**src/rtl/dm_pkg.sv**
```systemverilog
// dm_pkg: shared definitions for the data-memory arbiter.
//   - DMCtrl width codes (loads and stores share the width encoding;
//     the direction comes from the separate write flag)
//   - arbiter FSM state enum
//   - latched request record
//   - size-from-ctrl and ctrl-validity helpers
package dm_pkg;

  localparam logic [2:0] LB   = 3'b000;
  localparam logic [2:0] LH   = 3'b001;
  localparam logic [2:0] LW   = 3'b010;
  localparam logic [2:0] LB_U = 3'b100;
  localparam logic [2:0] LH_U = 3'b101;
  localparam logic [2:0] SB   = 3'b000;
  localparam logic [2:0] SH   = 3'b001;
  localparam logic [2:0] SW   = 3'b010;

  typedef enum logic [1:0] {IDLE, ACCESS, RESP} dm_state_e;

  typedef struct packed {
    logic [31:0] addr;
    logic [31:0] data;
    logic        wr;
    logic [2:0]  ctrl;
  } dm_req_t;

  // Access size in bytes; 0 for the reserved width code 11.
  function automatic logic [2:0] dm_size(input logic [2:0] ctrl);
    case (ctrl[1:0])
      2'b00:   return 3'd1;
      2'b01:   return 3'd2;
      2'b10:   return 3'd4;
      default: return 3'd0;
    endcase
  endfunction

  // 011 and 11x are not legal width codes.
  function automatic logic dm_ctrl_ok(input logic [2:0] ctrl);
    return (ctrl[1:0] != 2'b11) && !(ctrl[2] && ctrl[1]);
  endfunction

endpackage

```
**src/rtl/dm_arb_pick.sv**
```systemverilog
// dm_arb_pick: combinational grant selection.
//   i_req  [NREQ-1:0] request vector
//   i_ptr  [IDXW-1:0] last granted index (round-robin build only)
//   o_gnt  [NREQ-1:0] one-hot grant (all zero when no request)
//   o_idx  [IDXW-1:0] index of the granted requester
// Macro DM_ARB_RR_EN: defined -> round-robin starting after i_ptr;
// undefined -> fixed priority, lowest index wins, i_ptr ignored.
module dm_arb_pick #(
  parameter int NREQ = 2,
  parameter int IDXW = 1
) (
  input  logic [NREQ-1:0] i_req,
  input  logic [IDXW-1:0] i_ptr,
  output logic [NREQ-1:0] o_gnt,
  output logic [IDXW-1:0] o_idx
);

`ifdef DM_ARB_RR_EN
  // Walk from farthest to nearest so the port right after i_ptr
  // is the last (winning) assignment.
  always_comb begin
    o_gnt = '0;
    o_idx = '0;
    for (int k = NREQ; k >= 1; k--) begin
      if (i_req[(int'(i_ptr) + k) % NREQ]) begin
        o_gnt = NREQ'(1) << ((int'(i_ptr) + k) % NREQ);
        o_idx = IDXW'((int'(i_ptr) + k) % NREQ);
      end
    end
  end
`else
  logic w_unused_ptr;
  assign w_unused_ptr = ^i_ptr;

  always_comb begin
    o_gnt = '0;
    o_idx = '0;
    for (int k = NREQ - 1; k >= 0; k--) begin
      if (i_req[k]) begin
        o_gnt = NREQ'(1) << k;
        o_idx = IDXW'(k);
      end
    end
  end
`endif

endmodule

```
**src/rtl/dm_arbiter.sv**
```systemverilog
// dm_arbiter: shares one data-memory port between NREQ requesters
// (port 0 core LSU, port 1 loader/DMA). One access per 3 cycles:
// IDLE (grant + latch) -> ACCESS (memory cycle) -> RESP (Ack pulse).
// Ports:
//   clk, rst_n            clock, async active-low reset
//   Req/ReqAddr/ReqData/ReqWr/ReqCtrl   per-requester request
//   Ack, Err              one-cycle completion / out-of-range flag
//   RdData                registered load result (0 on error/invalid)
//   Address/DataWr/DMWr/DMCtrl, DataRd  memory side
// Macro DM_ARB_RR_EN: round-robin arbitration (default: fixed priority).
module dm_arbiter
  import dm_pkg::*;
#(
  parameter int MEM_BYTES = 8192,
  parameter int NREQ      = 2
) (
  input  logic                  clk,
  input  logic                  rst_n,
  input  logic [NREQ-1:0]       Req,
  input  logic [NREQ-1:0][31:0] ReqAddr,
  input  logic [NREQ-1:0][31:0] ReqData,
  input  logic [NREQ-1:0]       ReqWr,
  input  logic [NREQ-1:0][2:0]  ReqCtrl,
  output logic [NREQ-1:0]       Ack,
  output logic [NREQ-1:0]       Err,
  output logic [31:0]           RdData,
  output logic [31:0]           Address,
  output logic [31:0]           DataWr,
  output logic                  DMWr,
  output logic [2:0]            DMCtrl,
  input  logic [31:0]           DataRd
);

  localparam int IDXW = (NREQ > 1) ? $clog2(NREQ) : 1;

  dm_state_e       r_state, w_next;
  dm_req_t         r_req;
  logic [NREQ-1:0] r_gnt, w_gnt;
  logic [IDXW-1:0] w_idx, w_ptr;
  logic            r_err;
  logic [31:0]     r_rdata;
  logic [32:0]     w_end;
  logic            w_ok, w_oor, w_hit;

`ifdef DM_ARB_RR_EN
  logic [IDXW-1:0] r_last;
  always_ff @(posedge clk or negedge rst_n) begin
    if (!rst_n)                         r_last <= IDXW'(NREQ - 1);
    else if (r_state == IDLE && |Req)   r_last <= w_idx;
  end
  assign w_ptr = r_last;
`else
  assign w_ptr = '0;
`endif

  dm_arb_pick #(.NREQ(NREQ), .IDXW(IDXW)) u_pick (
    .i_req (Req),
    .i_ptr (w_ptr),
    .o_gnt (w_gnt),
    .o_idx (w_idx)
  );

  // Last byte touched, 33 bits so addresses near 2^32 cannot wrap in range.
  assign w_end = {1'b0, r_req.addr} + 33'(dm_size(r_req.ctrl)) - 33'd1;
  assign w_ok  = dm_ctrl_ok(r_req.ctrl);
  assign w_oor = w_ok && (w_end >= 33'(MEM_BYTES));
  assign w_hit = w_ok && !w_oor;

  always_ff @(posedge clk or negedge rst_n) begin
    if (!rst_n) r_state <= IDLE;
    else        r_state <= w_next;
  end

  always_comb begin
    w_next = r_state;
    case (r_state)
      IDLE:    if (|Req) w_next = ACCESS;
      ACCESS:  w_next = RESP;
      RESP:    w_next = IDLE;
      default: w_next = IDLE;
    endcase
  end

  // Request latch and access result. Memory-side fields only change on a
  // grant, so they are stable around every memory write edge.
  always_ff @(posedge clk or negedge rst_n) begin
    if (!rst_n) begin
      r_req   <= '{addr: '0, data: '0, wr: 1'b0, ctrl: LW};
      r_gnt   <= '0;
      r_err   <= 1'b0;
      r_rdata <= '0;
    end else begin
      case (r_state)
        IDLE: if (|Req) begin
          r_req <= '{addr: ReqAddr[w_idx], data: ReqData[w_idx],
                     wr: ReqWr[w_idx], ctrl: ReqCtrl[w_idx]};
          r_gnt <= w_gnt;
        end
        ACCESS: begin
          r_err <= w_oor;
          if (!w_hit)          r_rdata <= '0;
          else if (!r_req.wr)  r_rdata <= DataRd;
        end
        default: ;
      endcase
    end
  end

  always_comb begin
    Ack     = '0;
    Err     = '0;
    DMWr    = 1'b0;
    if (r_state == RESP) begin
      Ack = r_gnt;
      if (r_err) Err = r_gnt;
    end
    if (r_state == ACCESS) DMWr = r_req.wr && w_hit;
    RdData  = r_rdata;
    Address = r_req.addr;
    DataWr  = r_req.data;
    DMCtrl  = r_req.ctrl;
  end

endmodule

```
**config.mk**
```make
export PLATFORM = asap7
export DESIGN_NAME = dm_arbiter
export DESIGN_NICKNAME = d
export VERILOG_FILES = /design/src/rtl/dm_pkg.sv /design/src/rtl/dm_arb_pick.sv /design/src/rtl/dm_arbiter.sv
export SDC_FILE = /design/constraint.sdc
export NUM_CORES = 1
export LEC_CHECK = 0
export ABC_CLOCK_PERIOD_IN_PS = 470
export BUFFER_PORTS_ARGS = -buffer_cell BUFx2_ASAP7_75t_R
export CAP_MARGIN = 20
export CORE_MARGIN = 1.5
export CORE_UTILIZATION = 55
export CORNER = BC
export CTS_BUF_LIST = BUFx16f_ASAP7_75t_R
export DETAILED_ROUTE_END_ITERATION = 6
export MAX_ROUTING_LAYER = M5
export PLACE_DENSITY = 0.94
export SLEW_MARGIN = 25
export SYNTH_ARGS = -nofsm -noshare
export SYNTH_HDL_FRONTEND = slang
export SYNTH_SLANG_ARGS = --single-unit
```
**constraint.sdc**
```tcl
# times in ps, capacitances in fF
create_clock -name clk -period 470 [get_ports clk]
set_input_delay 47 -clock clk [delete_from_list [all_inputs] [get_ports clk]]
set_output_delay 47 -clock clk [all_outputs]
set_load 10 [all_outputs]
```
==> results_tabular.tex <==
\begin{tabular}{lr}
\hline
Metric & Value \\
\hline
\multicolumn{2}{l}{\textbf{Drt}} \\
\quad Total M3 wirelength after detailed routing & around 1600 um \\
\quad M4 routed wirelength & around 450 um \\
\quad Highest metal layer with signal wires & M5 \\
\quad Total number of vias & 10.73k \\
\quad DRC violation total after the first TritonRoute iteration & around 360 \\
\quad Number of routed nets with antenna violations & 0 \\
\quad Total Routed Length & 3296 um \\
\quad Wire length on M2 & 965 um \\
\quad Drt via density & 7.554 \\
\quad Number of iterations in the first detailed-routing pass & 5 \\
\quad Average wire per cell in the routed design & 2.319 um \\
\quad Count of unresolved DRC violations after routing & 0 \\
\multicolumn{2}{l}{\textbf{Clock tree}} \\
\quad Maximum root-to-sink buffer count & 2 \\
\quad Post-cts gate resize count & 0 \\
\quad Number of buffers added for setup after CTS & 0 \\
\quad Number of sinks driven by the clock tree & 105 \\
\quad Reg clk slew, reported paths & between 15 and 20 ps \\
\quad Clock buffer count from CTS & 9 \\
\quad Clock tree from TritonCTS & built \\
\quad CTS HTree Levels & 3 \\
\quad Clock latency reported for the late side of the worst-skew pair & 40 ps \\
\quad Hold buffers post-CTS & 0 \\
\quad Clock tree root driver cell & BUFx16f \\
\multicolumn{2}{l}{\textbf{Worst setup path}} \\
\quad Register-to-Register Path Depth & 11 \\
\quad Worst Path Required & between 400 and 500 ps \\
\quad Worst-path cell with the longest stage delay & DFFASRHQNx1 \\
\quad Slowest Stage Delay on Critical Path & slightly below 80 ps \\
\quad CP Buf/Inv Count & 1 \\
\quad Start-to-end type of the worst setup path & reg -> out \\
\quad CP Depth & 11 \\
\quad Worst path most repeated cell & OR4x1 \\
\quad Maximum fanout along the worst path & 14 \\
\quad Setup crit start kind & register \\
\quad Critical path data arrival time & $\sim$410 ps \\
\quad Setup slack of the worst register-to-register path & between 50 and 60 ps \\
\quad Endpoint class of the critical path & output pin \\
\quad Ordered cell list for the critical path & NAND2x1, OA21x2, OR4x1, OA211x2, OR3x1, AO221x1, OR5x1, OR4x1, NOR3x1, AND3x1, BUFx2 \\
\quad Delay-heaviest family, CP & simple AND/OR/NAND/NOR gates \\
\multicolumn{2}{l}{\textbf{Yosys}} \\
\quad Synthesized-area fraction occupied by and/or/nand/nor cells & 0.2537 \\
\quad Combinational family with the most area after synthesis & simple AND/OR/NAND/NOR gates \\
\quad Commonest cells post-synth & INVx1, BUFx2, AO21x1 \\
\quad Synthesized area per cell & 0.1225 um2 \\
\quad Compound-Gate Fraction of Synth Area & 0.2518 \\
\quad Gate count after technology mapping & between 1k and 1.5k \\
\quad XOR/XNOR share of the synthesized area & 0.03859 \\
\quad Fraction of the yosys area taken by sequential cells & 0.3089 \\
\quad Cell types with the largest area share after synthesis & DFFASRHQNx1, AO21x1, BUFx2 \\
\quad Most instantiated flip-flop cell in the synthesis netlist & DFFASRHQNx1 \\
\quad Area share of the leading cell type in the synthesized netlist & 0.3089 \\
\quad Synthesis warning total & 1 \\
\quad Adder-cell share of the synthesized area & 0 \\
\quad Count of unique library cells instantiated by Yosys & 40 \\
\quad Total of flip-flops plus latches after synthesis & around 110 \\
\quad Async S/R FF share, synth & 1.000 \\
\quad Most numerous cell in the Yosys netlist & INVx1 \\
\quad Top cell type by total area after synthesis & DFFASRHQNx1 \\
\quad Cell Area, Synth & 128.8 um2 \\
\multicolumn{2}{l}{\textbf{GRT}} \\
\quad GRT Resource Usage Total & 0.1493 \\
\quad Vias in the first global route & slightly below 10k \\
\quad Pin count of the biggest net entering global routing & 73 \\
\quad Grt total ovfl & 0 \\
\quad Wire length of the first global-routing pass & 5058 um \\
\multicolumn{2}{l}{\textbf{Timing}} \\
\quad Clock Skew & 4.537 ps \\
\quad Hold Vio Cnt, Final & 0 \\
\quad Slew Limit Fails & 0 \\
\quad RSZ-0062 raised after global routing & no \\
\quad Max Clock Freq & between 2 and 2.5 GHz \\
\quad Relative slew slack & 0.3548 \\
\quad Count of endpoints failing setup in the final report & 0 \\
\quad Minimum clock period after layout & approximately 460 ps \\
\quad Worst Tran Pin Value & 206.5 ps \\
\quad Sum Neg Setup Slack & 0 ps \\
\quad Worst hold slack after final layout & between 20 and 30 ps \\
\quad Final critical-path share of the clock period & 0.9737 \\
\multicolumn{2}{l}{\textbf{Layout}} \\
\quad Final Cell Area & approximately 150 um2 \\
\quad Area occupied by multi-input gates & 70.10 um2 \\
\quad Register area & about 40 um2 \\
\quad Number of cells in the finished layout apart from fillers & $\sim$1.4k \\
\quad Area Overhead vs Synth & 16.17\% \\
\quad Number of antenna repair diodes & 0 \\
\quad Net count of the finished layout & roughly 1.5k \\
\quad Fraction of final layout cells sized beyond drive strength 1 & 0.4041 \\
\quad Fill cell count & approximately 1.1k \\
\multicolumn{2}{l}{\textbf{Floorplanning}} \\
\quad Die Y & about 18 um \\
\quad Die width & 18.31 um \\
\quad Initial cell density of the core & 0.5576 \\
\quad Top-Level Pins & about 280 \\
\quad Floorplan Core Area & roughly 230 um2 \\
\quad Die footprint & 335.1 um2 \\
\quad Num rows & 56 \\
\multicolumn{2}{l}{\textbf{Run status}} \\
\quad Outcome & completed \\
\multicolumn{2}{l}{\textbf{Min path}} \\
\quad Worst hold path stage count & 4 \\
\quad Path type of the worst min-delay path & in -> reg \\
\multicolumn{2}{l}{\textbf{Power and ir drop}} \\
\quad Cell leakage power & roughly 78 nW \\
\quad Final Total Pwr & slightly below 3 mW \\
\quad Max VDD drop & 0.006001 V \\
\quad P per Cell Area & just under 20,000 nW/um2 \\
\multicolumn{2}{l}{\textbf{Placement}} \\
\quad Number of instances in the placed design & $\sim$1.4k \\
\quad Placer congestion estimate & 0.6839 \\
\quad Detailed placement HPWL & 2612 um \\
\quad Area after detailed placement & around 150 um2 \\
\quad PortBufs & about 280 \\
\multicolumn{2}{l}{\textbf{Run}} \\
\quad Number of maximum-capacitance violations & 0 \\
\hline
\end{tabular}
where the power goes:
| part | total (mW) | internal (mW) | switching (mW) |
|---|---|---|---|
| sequential | 0.653 | 0.441 | 0.212 |
| combinational | 2.00 | 0.844 | 1.16 |
| clock | 0.321 | 0.182 | 0.140 |
| total | 2.98 | 1.47 | 1.51 |
worst paths after layout:
| check | from | to |
|---|---|---|
| max | Address[20] | DMWr |
| min reg2reg | DataWr[17] | DataWr[17] |
| max in group asynchronous | rst_n | RdData[11] |
| max reg2reg | Address[20] | RdData[27] |
| min | DataRd[25] | RdData[25] |
| min in group asynchronous | rst_n | Address[21] |
worst min-delay path, stage by stage:
cell and delay, ps:
BUFx2 11, INVx1 4, OR3x1 11, NAND3x1 7
cell families (layout without fill, tap and decap cells):
kind of cell    Yosys count  after routing
compound gates          294            294
flops                   105            105
xor+xnor                 31             31
simple gates            315            315
buf+inv                 306            459
other cells               1            105
per-stage QoR:
stage / util / worst slack (ps)
floorplan: - / 57.23
global placement: 0.6323 / 58.99
detailed placement: 0.6323 / 59.57
CTS: 0.6478 / 17.17
global route: 0.6478 / 4.736
finish: 0.6478 / 12.34
cell usage in the layout (no fill, tap or decap), drive strengths merged, types with 4 or more instances in the layout:
master	count
NOR3	28
DFFASRHQN	105
AND4	18
NAND2	26
OR2	69
OR3	25
AOI21	18
AND3	20
TIEHI	105
XOR2	12
OA211	77
AO32	11
OA21	17
INV	158
AO21	120
OAI21	12
XNOR2	19
AO221	22
OR4	5
AO211	4
AND5	19
NOR2	46
AND2	18
OR5	22
BUF	300
NAND3	19
flip-flops by register name (all words and copies together) (netlist names):
register  count
RdData       32
r_req         1
r_err         1
r_gnt         2
Address      32
DataWr       32
r_state       2
DMCtrl        3
final cells by class:
type,instances,share of cell area
well taps,112,0.02182
clock buffers,9,0.01929
tie cells,105,0.03068
flip-flops and latches,105,0.2659
inverters,154,0.04520
repair buffers,291,0.1441
clock inverters,5,0.004676
multi-input cells,640,0.4683
layer usage:
layer / GRT usage / vias up
M7: - / -
M1: - / 3968
M5: 0.05327 / 0
M2: 0.2307 / 5530
M4: 0.03965 / 219
M6: - / 0
M3: 0.2370 / 1017
Power figures use the tool's default switching activity.
